**config.mk**
```make
export PLATFORM = asap7
export DESIGN_NAME = shift_exec_stage
export DESIGN_NICKNAME = d
export VERILOG_FILES = /design/src/rtl/shift_exec_stage_pkg.sv /design/src/rtl/shift_exec_stage_shifter.sv /design/src/rtl/shift_exec_stage.sv
export SDC_FILE = /design/constraint.sdc
export NUM_CORES = 1
export LEC_CHECK = 0
export BUFFER_PORTS_ARGS = -buffer_cell BUFx3_ASAP7_75t_R
export CAP_MARGIN = 20
export CORE_UTILIZATION = 55
export CORNER = TC
export DETAILED_ROUTE_END_ITERATION = 8
export GPL_ROUTABILITY_DRIVEN = 1
export HOLD_SLACK_MARGIN = 5.0
export PLACE_DENSITY = 0.83
export SYNTH_ARGS = -nofsm -noshare
export SYNTH_HDL_FRONTEND = slang
export SYNTH_SLANG_ARGS = --single-unit
export TNS_END_PERCENT = 5
```
**constraint.sdc**
```tcl
# times in ps, capacitances in fF
create_clock -name clock -period 345 [get_ports clock]
set_input_delay 51.75 -clock clock [delete_from_list [all_inputs] [get_ports clock]]
set_output_delay 51.75 -clock clock [all_outputs]
set_load 0.5 [all_outputs]
```
**src/rtl/shift_exec_stage_pkg.sv**
```systemverilog
// -----------------------------------------------------------------------------
// shift_defs
// Shared definitions for the shift execute stage: funct codes of the six
// shift instructions, the shiftop encoding seen by the shifter, and the
// decode helper that turns funct/shamt/rs into {shiftop, amount, illegal}.
// -----------------------------------------------------------------------------
package shift_defs;

  // Shift operation presented to the shifter.
  typedef enum logic [1:0] {
    OP_SRL  = 2'b00,  // logical right
    OP_SRA  = 2'b01,  // arithmetic right (sign fill)
    OP_SLL  = 2'b10,  // left, zero fill
    OP_PASS = 2'b11   // rt passes through unchanged
  } shift_op_e;

  localparam logic [5:0] FUNCT_SLL  = 6'b000000;
  localparam logic [5:0] FUNCT_SRL  = 6'b000010;
  localparam logic [5:0] FUNCT_SRA  = 6'b000011;
  localparam logic [5:0] FUNCT_SLLV = 6'b000100;
  localparam logic [5:0] FUNCT_SRLV = 6'b000110;
  localparam logic [5:0] FUNCT_SRAV = 6'b000111;

  typedef struct packed {
    shift_op_e  op;
    logic [4:0] amt;
    logic       illegal;
  } decode_t;

  // Immediate forms take the amount from shamt, variable forms from rs[4:0].
  // Unknown functs become a pass of rt flagged illegal; the amount is then
  // irrelevant and forced to zero.
  function automatic decode_t decode_funct(input logic [5:0] funct,
                                           input logic [4:0] shamt,
                                           input logic [4:0] rs_lo);
    decode_t d;
    d = '{op: OP_PASS, amt: 5'd0, illegal: 1'b1};
    case (funct)
      FUNCT_SLL:  d = '{op: OP_SLL, amt: shamt, illegal: 1'b0};
      FUNCT_SRL:  d = '{op: OP_SRL, amt: shamt, illegal: 1'b0};
      FUNCT_SRA:  d = '{op: OP_SRA, amt: shamt, illegal: 1'b0};
      FUNCT_SLLV: d = '{op: OP_SLL, amt: rs_lo, illegal: 1'b0};
      FUNCT_SRLV: d = '{op: OP_SRL, amt: rs_lo, illegal: 1'b0};
      FUNCT_SRAV: d = '{op: OP_SRA, amt: rs_lo, illegal: 1'b0};
      default:    d = '{op: OP_PASS, amt: 5'd0, illegal: 1'b1};
    endcase
    return d;
  endfunction

endpackage

```
**src/rtl/shift_exec_stage_shifter.sv**
```systemverilog
// -----------------------------------------------------------------------------
// Shifter
// Purely combinational barrel shifter used between the S1 and S2 registers.
// Ports:
//   op_i     - shift operation (SRL / SRA / SLL / PASS)
//   amt_i    - shift amount 0..31; 0 yields data_i for every operation
//   data_i   - operand (rt)
//   result_o - shifted result
// -----------------------------------------------------------------------------
module Shifter
  import shift_defs::*;
#(
  parameter int DATA_W = 32
) (
  input  shift_op_e         op_i,
  input  logic [4:0]        amt_i,
  input  logic [DATA_W-1:0] data_i,
  output logic [DATA_W-1:0] result_o
);

  // NOTE: every output of a combinational block gets a default first so no
  // path through the case can leave it unassigned and infer a latch.
  always_comb begin
    result_o = data_i;
    case (op_i)
      OP_SRL:  result_o = data_i >> amt_i;
      OP_SRA:  result_o = $unsigned($signed(data_i) >>> amt_i);
      OP_SLL:  result_o = data_i << amt_i;
      OP_PASS: result_o = data_i;
      default: result_o = data_i;
    endcase
  end

endmodule

```
**src/rtl/shift_exec_stage.sv**
```systemverilog
// -----------------------------------------------------------------------------
// shift_exec_stage
// Two-stage shift execute pipeline with valid/ready handshakes on both sides.
//   S1: decoded bundle (shiftop, amount, rt, rd, illegal) registered on accept.
//   S2: registered shifter result, rd and illegal; presented downstream.
// Ports:
//   clock, reset          - rising-edge clock, synchronous active-high reset
//   in_valid / in_ready   - upstream handshake
//   in_funct, in_shamt    - instruction fields driving the decode
//   in_rs, in_rt, in_rd   - operands and destination tag
//   flush                 - drop every in-flight bundle at the next edge
//   out_valid / out_ready - downstream handshake
//   out_result, out_rd, out_illegal - result bundle, held while stalled
// -----------------------------------------------------------------------------
module shift_exec_stage
  import shift_defs::*;
#(
  parameter int DATA_W = 32
) (
  input  logic              clock,
  input  logic              reset,
  input  logic              in_valid,
  output logic              in_ready,
  input  logic [5:0]        in_funct,
  input  logic [4:0]        in_shamt,
  input  logic [DATA_W-1:0] in_rs,
  input  logic [DATA_W-1:0] in_rt,
  input  logic [4:0]        in_rd,
  input  logic              flush,
  output logic              out_valid,
  input  logic              out_ready,
  output logic [DATA_W-1:0] out_result,
  output logic [4:0]        out_rd,
  output logic              out_illegal
);

  // S1 state
  logic              s1_valid_q, s1_valid_d;
  shift_op_e         s1_op_q;
  logic [4:0]        s1_amt_q;
  logic [DATA_W-1:0] s1_rt_q;
  logic [4:0]        s1_rd_q;
  logic              s1_illegal_q;

  // S2 state
  logic              s2_valid_q, s2_valid_d;
  logic [DATA_W-1:0] s2_result_q;
  logic [4:0]        s2_rd_q;
  logic              s2_illegal_q;

  logic              s2_free;
  logic              s1_advance;
  logic              accept;
  decode_t           dec;
  logic [DATA_W-1:0] shift_result;

  // Only rs[4:0] feeds the variable-shift amount.
  logic unused_rs_hi;
  assign unused_rs_hi = ^in_rs[DATA_W-1:5];

  // Handshake: S2 empties or drains this cycle -> S1 may move into it, and
  // S1 then has room for a new bundle, so all three can happen together.
  assign s2_free    = !s2_valid_q || out_ready;
  assign s1_advance = s2_free;
  assign in_ready   = !s1_valid_q || s1_advance;
  assign accept     = in_valid && in_ready;

  assign dec = decode_funct(in_funct, in_shamt, in_rs[4:0]);

  Shifter #(.DATA_W(DATA_W)) u_shifter (
    .op_i     (s1_op_q),
    .amt_i    (s1_amt_q),
    .data_i   (s1_rt_q),
    .result_o (shift_result)
  );

  // Valid bits: flush wins over movement; reset is applied in the register.
  always_comb begin
    s1_valid_d = s1_valid_q;
    s2_valid_d = s2_valid_q;
    if (flush) begin
      s1_valid_d = 1'b0;
      s2_valid_d = 1'b0;
    end else begin
      if (s2_free)  s2_valid_d = s1_valid_q;
      if (in_ready) s1_valid_d = in_valid;
    end
  end

  // NOTE: sequential state uses non-blocking assignments so every register
  // samples the pre-edge values, regardless of statement order.
  always_ff @(posedge clock) begin
    if (reset) begin
      s1_valid_q <= 1'b0;
      s2_valid_q <= 1'b0;
    end else begin
      s1_valid_q <= s1_valid_d;
      s2_valid_q <= s2_valid_d;
    end
  end

  // NOTE: the S1 payload has no reset; it is only observed through s1_valid_q,
  // so clearing it would add reset fanout for no behavioural gain. Flush never
  // touches payload registers either.
  always_ff @(posedge clock) begin
    if (!reset && !flush && accept) begin
      s1_op_q      <= dec.op;
      s1_amt_q     <= dec.amt;
      s1_rt_q      <= in_rt;
      s1_rd_q      <= in_rd;
      s1_illegal_q <= dec.illegal;
    end
  end

  // S2 payload is visible on the ports, so it is cleared by reset.
  always_ff @(posedge clock) begin
    if (reset) begin
      s2_result_q  <= '0;
      s2_rd_q      <= '0;
      s2_illegal_q <= 1'b0;
    end else if (!flush && s1_valid_q && s2_free) begin
      s2_result_q  <= shift_result;
      s2_rd_q      <= s1_rd_q;
      s2_illegal_q <= s1_illegal_q;
    end
  end

  assign out_valid   = s2_valid_q;
  assign out_result  = s2_result_q;
  assign out_rd      = s2_rd_q;
  assign out_illegal = s2_illegal_q;

endmodule

```
==> results of run 1 <==
power by group through the flow:
stage          Clock, mW  Sequential [mW]  Combinational [mW]
6_report           0.204            0.378               0.596
2_1_floorplan          0            0.371               0.466
4_1_cts            0.202            0.377               0.575
5_1_grt            0.212            0.380               0.603
3_5_place_dp           0            0.389               0.569
3_3_place_gp           0            0.389               0.565
cell families after synthesis:
group,count (synthesis),share of synthesized area (%)
flip-flops,85,18.9
buffers and inverters,197,9.72
AO/OA/AOI/OAI,515,48.4
AND/OR/NAND/NOR,328,22.9
cell usage after synthesis, types with 19 or more instances:
master    number
AOI22x1       26
NOR2x1        49
AND2x2        96
AO32x1        21
OA21x2        74
AO21x1       124
OAI21x1       21
INVx1         86
BUFx2         91
DFFHQNx1      85
OA211x2       90
AO221x1       37
AO22x1        29
AND3x1        35
OR3x1         27
OA31x2        19
OR2x2         29
NAND2x1       54
AOI21x1       19
layer usage:
layer,share of wire (%),up-vias,GRT usage (%)
M1,-,4344,-
M2,27,6208,34.1
M3,43,1701,29.5
M4,23,335,9.87
M5,6.6,25,5.75
M6,0.46,0,0
M7,0,-,0
how the worst max path moves through the flow:
| stage | startpoint | endpoint | depth (start not counted) |
|---|---|---|---|
| finish | s1_amt_q[1]$_SDFFCE_PN0P_ | out_result[24]$_SDFFE_PP0P_ | 7 |
| global placement | s1_amt_q[1]$_SDFFCE_PN0P_ | out_result[1]$_SDFFE_PP0P_ | 8 |
| CTS | s1_amt_q[1]$_SDFFCE_PN0P_ | out_result[8]$_SDFFE_PP0P_ | 8 |
| floorplan | s1_amt_q[1]$_SDFFCE_PN0P_ | out_result[24]$_SDFFE_PP0P_ | 9 |
| global route | s1_amt_q[1]$_SDFFCE_PN0P_ | out_result[24]$_SDFFE_PP0P_ | 7 |
| detailed placement | s1_amt_q[1]$_SDFFCE_PN0P_ | out_result[1]$_SDFFE_PP0P_ | 8 |
state kept, by name, summed over array words and instances (netlist names), 2 cells and up:
| register | flops |
|---|---|
| out_result | 32 |
| s1_rt_q | 32 |
| out_rd | 5 |
| s1_rd_q | 5 |
| s1_op_q | 2 |
| s1_amt_q | 5 |
worst max-delay path: stages (launching register included):
cell	delay, ps
DFFHQNx3	83
BUFx10	42
AND2x2	37
AO21x1	36
AO22x1	34
OR4x1	42
NAND3x1	20
OA31x2	31
cell type report:
| class | instances | area share, % |
|---|---|---|
| Inverter | 89 | 2.75 |
| Sequential cell | 85 | 17.2 |
| Tap cell | 112 | 2.26 |
| Timing Repair Buffer | 173 | 11.2 |
| Clock inverter | 7 | 1.32 |
| Clock buffer | 9 | 0.636 |
| Multi-Input combinational cell | 843 | 64.6 |
repair_timing:
item                                   in CTS  in global routing
setup endpoints to repair                   1                 15
hold buffers                               19                  1
resized for setup                           1                  2
endpoints found under the hold margin      20                  1
==> results.cfg, run 1 <==
[sta]
fmax_mhz = 2830
timing.final.crit_period_ps = 354
tightest_slew_ps = 147
grt_setup_unrepaired = yes
drv_slew = 0
hold_viol = 0
worst_slack_ps = -8.95
relSlewSlack_pct = 54.2
hold_ws_ps = 7.28
finalClockSkew_ps = 6.12
min_period_over_period_pct = 103
setup-violations-final = 3
fin_tns_setup_ps = -18.0

[pwr]
p_sw_mw = 0.513
finalPower_mw = 1.18
p_int_mw = 0.666
p_per_area_mw_per_mm2 = 8150
vdd_drop_max_mv = 3.68
clock_power_share_pct = 17.3
leakage_nw = 139
p_sw_share_pct = 43.5
p_comb_share_pct = 50.6
power_frac_seq_pct = 32.1

[yosys]
synth_top_cell_by_area = DFFHQNx1
synth-main-ff-cell = DFFHQNx1
synth_cells = 1125
yosys-top-cells-area = DFFHQNx1 (19%), AO21x1 (8.3%), OA211x2 (8.0%)
ys_types = 42
avgSynthCellArea_um2 = 0.116
syn_area_um2 = 131
synth_top_area_share_pct = 18.9
synth-seq-cells = 85
ys_seq_area_share_pct = 18.9
ys_warn_count = 1
ys_async_sr_fraction_pct = 0
syn_nets = 1210

[worst_setup_path]
r2r_end = out_result[24]$_SDFFE_PP0P_
cp_max_fo = 53
crit_path_end_kind = flip-flop
required_ps = 404
rr_worst_depth = 7
start_kind = flip-flop
crit_arrival_ps = 413
r2r-start = s1_amt_q[1]$_SDFFCE_PN0P_
ff2ff_setup_slack_ps = -9
path_class = flip-flop to flip-flop

[layout]
stdcell_count = 1318
syn2layout_area_growth_pct = 10.4
mostFrequentLayoutCell = BUFx3
final_cell_mix = BUFx3 (132), AO21x1 (122), AND2x2 (96)
antennaDiodeCount = 0
fill_cells = 1249
multi_input_area_um2 = 93.4
seq_area_um2 = 24.9
drive_gt1_share_pct = 44.4
final_nets = 1286
final_area_um2 = 145
utilization_pct = 62.1

[floorplanning]
dieArea_um2 = 304
rows = 56
die-width_um = 17.4
core_area_um2 = 233
pin_count = 125
die_h_um = 17.4
initial_core_util_pct = 56.3

[placed_design]
port_buffers = 97
routabilityCongestion = 0.717
post-place-ws_ps = 5.34
dp_hpwl_um = 3200
dp.cells = 1282
placedInstanceArea_um2 = 140

[hold_path]
min_path_cells = 4
holdPathEnd = s1_amt_q[2]$_SDFFCE_PN0P_
hold_class = input pin to flip-flop
min-delay-start = in_shamt[2]

[global_route]
grt_max_degree = 61
grt_usage_pct = 16.1
grt_pass1_wl_um = 6050
grt_overflow = 0
grt_pass1_vias = 10600

[routing]
wl_m4_um = 953
drt_wl_total_um = 4170
post_drt_wl_per_cell_um = 3.16
via_count = 12600
ant_nets = 0
dr.pass1.iters = 5
drtIter0Drc = 573
vias_per_cell = 9.57
routed-wl-m3_um = 1770
routedLengthm2_um = 1140
drc = 0

[clocking]
cts_buffers = 9
cts_root_buffer = BUFx4
cts_sinks = 85
h-tree-depth = 3
clk_pin_slew_ps = 37
cts_buffer_depth = 2
cts_tree = built
clkLatencyLatePin_ps = 72
cts_setup_buffers = 0

[run_status]
status = finished, violations left
violations = setup timing

[flow_run]
drv_cap = 0
No activity file was read; power rests on OpenSTA's default activity.
==> run 2: changes to the inputs <==
CORE_UTILIZATION = 30   (was 55)
PLACE_DENSITY = 0.54   (was 0.83)
==> run 2 against run 1 <==
The run still ends with setup timing unresolved; worst hold slack gained 3.5 ps; combinational power grew 4.7%; total power grew 1.3%; routed wire length grew 17%; setup slack lost 2.2 ps; cell count grew 5.5%; sequential share of layout area shrank 0.45 points; via count shrank 1.2%; sequential power is essentially flat; clock skew shrank 0.49 ps; largest cell class unchanged.
==> results.cfg, run 2 (same netlist as run 1, synthesis figures left out) <==
[clocking]
cts_buffers = 9
cts_buffer_depth = 2
cts_sinks = 85
cts_tree = built
clk_pin_slew_ps = 31
h-tree-depth = 3
clkLatencyLatePin_ps = 71
cts_root_buffer = BUFx4

[global_route]
grt_overflow = 0
grt_max_degree = 61
grt_pass1_vias = 10300
grt_pass1_wl_um = 6810
grt_usage_pct = 10.8

[worst_setup_path]
critPathTopFamily = simple AND/OR/NAND/NOR gates
start_kind = flip-flop
crit_chain = BUFx10, AND2x2, OA211x2, AOI21x1, AND4x1, OR3x1, AO21x1
required_ps = 404
cp.buffers_inverters = 1
crit_path_end_kind = flip-flop
path_class = flip-flop to flip-flop
slowest_stage = DFFHQNx2
crit_arrival_ps = 415
cp_max_fo = 57
crit_path_max_incr_delay_ps = 67

[routing]
drtIter0Drc = 414
dr.pass1.iters = 6
post_drt_wl_per_cell_um = 3.50
vias_per_cell = 8.96
drc = 0
via_count = 12500
drt_wl_total_um = 4870
ant_nets = 0

[pwr]
p_int_mw = 0.686
vdd_drop_max_mv = 2.17
p_comb_share_pct = 52.3
p_per_area_mw_per_mm2 = 8040
p_sw_mw = 0.507
p_sw_share_pct = 42.5
leakage_nw = 145
clock_power_share_pct = 16.1
power_frac_seq_pct = 31.6

[layout]
multi_input_area_um2 = 93.4
final_cell_mix = BUFx3 (153), AO21x1 (122), AND2x2 (96)
drive_gt1_share_pct = 45.8
mostFrequentLayoutCell = BUFx3
syn2layout_area_growth_pct = 13.4
final_nets = 1316
antennaDiodeCount = 0
fill_cells = 2114
seq_area_um2 = 24.9

[sta]
grt_setup_unrepaired = yes
fmax_mhz = 2810
tightest_slew_ps = 141
min_period_over_period_pct = 103
hold_ws_ps = 10.8
timing.final.crit_period_ps = 356
relSlewSlack_pct = 55.9
drv_slew = 0
fin_tns_setup_ps = -13.5
finalClockSkew_ps = 5.63
hold_viol = 0
setup-violations-final = 3
worst_slack_ps = -11.2

[placed_design]
port_buffers = 97
routabilityCongestion = 0.689
dp_hpwl_um = 3840

[floorplanning]
core_area_um2 = 433
dieArea_um2 = 524
die_h_um = 22.9
initial_core_util_pct = 30.2
rows = 77
pin_count = 125
die-width_um = 22.9

[run_status]
violations = setup timing
status = finished, violations left

[hold_path]
hold_class = input pin to flip-flop

[flow_run]
drv_cap = 0
[run 2: cell types whose count changed in the layout (fill, tap and decap cells not counted), sizes merged]
cell	change
BUF	+31
CKINVDC	-2
INV	+1
[run 2: power groups by stage]
stage / combinational [mW] / sequential, mW / clock, mW
after floorplan: 0.466 / 0.371 / 0
after global placement: 0.605 / 0.389 / 0
after detailed placement: 0.604 / 0.389 / 0
after CTS: 0.609 / 0.377 / 0.196
after global routing: 0.639 / 0.379 / 0.205
final: 0.624 / 0.378 / 0.192
[run 2: timing repair]
item / in CTS / in global routing
hold endpoints to repair: 20 / 3
setup buffers: 0 / 1
gates resized for setup: 0 / 5
hold buffers: 20 / 3
endpoints found under the setup margin: 0 / 27
[run 2: per-layer routing]
metal | global-route usage (%) | wire, µm | up-vias
M7 | 0 | 0 | -
M6 | 0 | 0 | 0
M5 | 2.89 | 172 | 2
M4 | 4.79 | 733 | 119
M3 | 19.8 | 2150 | 1242
M2 | 25.3 | 1810 | 6690
M1 | - | - | 4404
[run 2: area by class of cell]
| class | count | area share, % |
|---|---|---|
| Tap cell | 154 | 3.03 |
| Clock inverter | 6 | 0.855 |
| Timing Repair Buffer | 203 | 13.0 |
| Sequential cell | 85 | 16.7 |
| Multi-Input combinational cell | 843 | 62.9 |
| Inverter | 89 | 2.69 |
| Clock buffer | 10 | 0.756 |
[run 2: worst paths after layout]
check	startpoint	endpoint	slack, ps	cells after the start
worst min-delay path	in_rt[17]	s1_rt_q[17]$_DFFE_PP_	11	3
worst min register to register	out_result[5]$_SDFFE_PP0P_	out_result[5]$_SDFFE_PP0P_	61	1
worst max register to register	s1_amt_q[3]$_SDFFCE_PN0P_	out_result[6]$_SDFFE_PP0P_	-11	7
worst max-delay path	s1_amt_q[3]$_SDFFCE_PN0P_	out_result[6]$_SDFFE_PP0P_	-11	7
[run 2: worst register-to-register path, stage by stage (launching register included)]
cell	delay, ps
DFFHQNx2	67
BUFx10	35
AND2x2	102
OA211x2	49
AOI21x1	16
AND4x1	33
OR3x1	23
AO21x1	21
[run 2: stage by stage]
step           util (%)  total power [mW]  area, µm²  instances  setup slack (ps)
6_report           34.3              1.19        148       1390             -11.2
5_1_grt            34.3              1.22        148       1390             -7.78
4_1_cts            34.1              1.18        148       1386             0.196
3_5_place_dp       33.2             0.993        144       1350              1.05
3_3_place_gp       33.2             0.995        144       1350              2.68
2_1_floorplan         -             0.837        131       1125              47.3
==> run 3: changes to the inputs <==
REMOVE_ABC_BUFFERS = 1   (was default)
==> run 3 against run 2 <==
The run still ends with setup timing unresolved; first-iteration DRC count rose by 5.3%; register-to-register slack better by 5 ps; clock-buffer cell count rose by 1; global-route usage down 0.38 points; sequential power hardly changed; routed wire length fell by 4.2%; via count down 1.2%; critical path type unchanged.
==> results.cfg, run 3 (same netlist as run 1, synthesis figures left out) <==
[routing]
routedLengthm2_um = 1730
drt_wl_total_um = 4660
via_count = 12300
post_drt_wl_per_cell_um = 3.37
drc = 0
ant_nets = 0
vias_per_cell = 8.90
drtIter0Drc = 436
wl_m4_um = 557
dr.pass1.iters = 4
routed-wl-m3_um = 2190

[pwr]
p_comb_share_pct = 51.2
leakage_nw = 145
p_sw_share_pct = 41.2
p_per_area_mw_per_mm2 = 8060
power_frac_seq_pct = 31.6
p_sw_mw = 0.490
vdd_drop_max_mv = 2.29
clock_power_share_pct = 17.3
p_int_mw = 0.700

[sta]
hold_ws_ps = 9.13
tightest_slew_ps = 118
hold_viol = 0
grt_setup_unrepaired = yes
min_period_over_period_pct = 102
finalClockSkew_ps = 5.57
worst_slack_ps = -6.12
relSlewSlack_pct = 63.2
timing.final.crit_period_ps = 351
drv_slew = 0
setup-violations-final = 8
fmax_mhz = 2850

[worst_setup_path]
crit_start = s1_amt_q[0]$_SDFFCE_PN0P_
r2r_end = out_result[14]$_SDFFE_PP0P_
r2r-start = s1_amt_q[0]$_SDFFCE_PN0P_
crit_end = out_result[14]$_SDFFE_PP0P_
ff2ff_setup_slack_ps = -6
start_kind = flip-flop
crit_arrival_ps = 409
crit_path_end_kind = flip-flop
cp_max_fo = 42
required_ps = 403
path_class = flip-flop to flip-flop
rr_worst_depth = 6

[layout]
final_area_um2 = 148
mostFrequentLayoutCell = BUFx3
final_cell_mix = BUFx3 (154), AO21x1 (122), AND2x2 (94)
final_nets = 1310
antennaDiodeCount = 0
drive_gt1_share_pct = 45.5
fill_cells = 2153
syn2layout_area_growth_pct = 12.8

[floorplanning]
dieArea_um2 = 524
pin_count = 125
die-width_um = 22.9
initial_core_util_pct = 30.2
core_area_um2 = 433
die_h_um = 22.9
rows = 77

[global_route]
grt_util_m2_pct = 24.2
grt_pass1_vias = 10400
m4_usage_pct = 2.74
grt_usage_pct = 10.4
grt_pass1_wl_um = 6640
grt_overflow = 0
grt-busiest-layer = M2
grtUsagem3_pct = 20.4
grt_max_degree = 61

[clocking]
cts_buffers = 9
cts_setup_buffers = 0
cts_tree = built
h-tree-depth = 3
clk_pin_slew_ps = 29
cts_sinks = 85
cts_buffer_depth = 2
cts_root_buffer = BUFx4
clkLatencyLatePin_ps = 72

[placed_design]
post-place-ws_ps = 7.31
port_buffers = 97
dp_hpwl_um = 3640
routabilityCongestion = 0.650
placedInstanceArea_um2 = 144

[run_status]
violations = setup timing
status = finished, violations left

[flow_run]
drv_cap = 0

[hold_path]
hold_class = input pin to flip-flop
-- run 3: layer usage --
layer	vias to the layer above	share of wire, %
M7	-	0.17
M6	2	0
M5	2	3.6
M4	147	12
M3	1059	47
M2	6709	37
M1	4392	-
-- run 3: power groups by stage --
stage,registers (mW),logic [mW],clock network [mW]
final,0.376,0.609,0.205
after global routing,0.378,0.626,0.218
after CTS,0.376,0.597,0.210
after detailed placement,0.388,0.592,0
after global placement,0.388,0.593,0
after floorplan,0.396,0.422,0
-- run 3: critical path, stage by stage, from the launching register on --
cell,delay [ps]
DFFHQNx2,75
BUFx10,36
OA211x2,72
OA33x2,42
OA31x2,34
OR3x1,33
AOI21x1,12
-- run 3: how the worst min path moves through the flow --
stage,startpoint,endpoint,slack [ps],cells after the start
after floorplan,reset,out_result[13]$_SDFFE_PP0P_,50,1
after global placement,s1_amt_q[3]$_SDFFCE_PN0P_,s1_amt_q[3]$_SDFFCE_PN0P_,55,1
after detailed placement,s1_amt_q[3]$_SDFFCE_PN0P_,s1_amt_q[3]$_SDFFCE_PN0P_,56,1
after CTS,out_ready,out_valid$_SDFFE_PP0P_,6,3
after global routing,out_ready,out_valid$_SDFFE_PP0P_,5,3
final,out_ready,out_valid$_SDFFE_PP0P_,9,3
-- run 3: what timing repair did --
| action | CTS | global route |
|---|---|---|
| hold buffers | 19 | 0 |
| gates resized for setup | 0 | 6 |
| setup endpoints to repair | 0 | 15 |
| endpoints found under the hold margin | 20 | 0 |
-- run 3: cell type report --
cell class	count	area, µm²	area share (%)
Sequential cell	85	24.9	16.8
Multi-Input combinational cell	843	93.6	63.3
Tap cell	154	4.49	3.04
Clock buffer	11	1.43	0.967
Timing Repair Buffer	197	18.7	12.6
Clock inverter	5	0.700	0.474
Inverter	89	3.98	2.69
-- run 3: metrics by stage --
step | std cells | utilization [%] | power (mW) | TNS [ps]
CTS | 1384 | 34.0 | 1.18 | 0
finish | 1384 | 34.1 | 1.19 | -18.1
global placement | 1349 | 33.2 | 0.981 | 0
detailed placement | 1349 | 33.2 | 0.980 | 0
floorplan | 1017 | - | 0.818 | -17744
global route | 1384 | 34.1 | 1.22 | -16.9
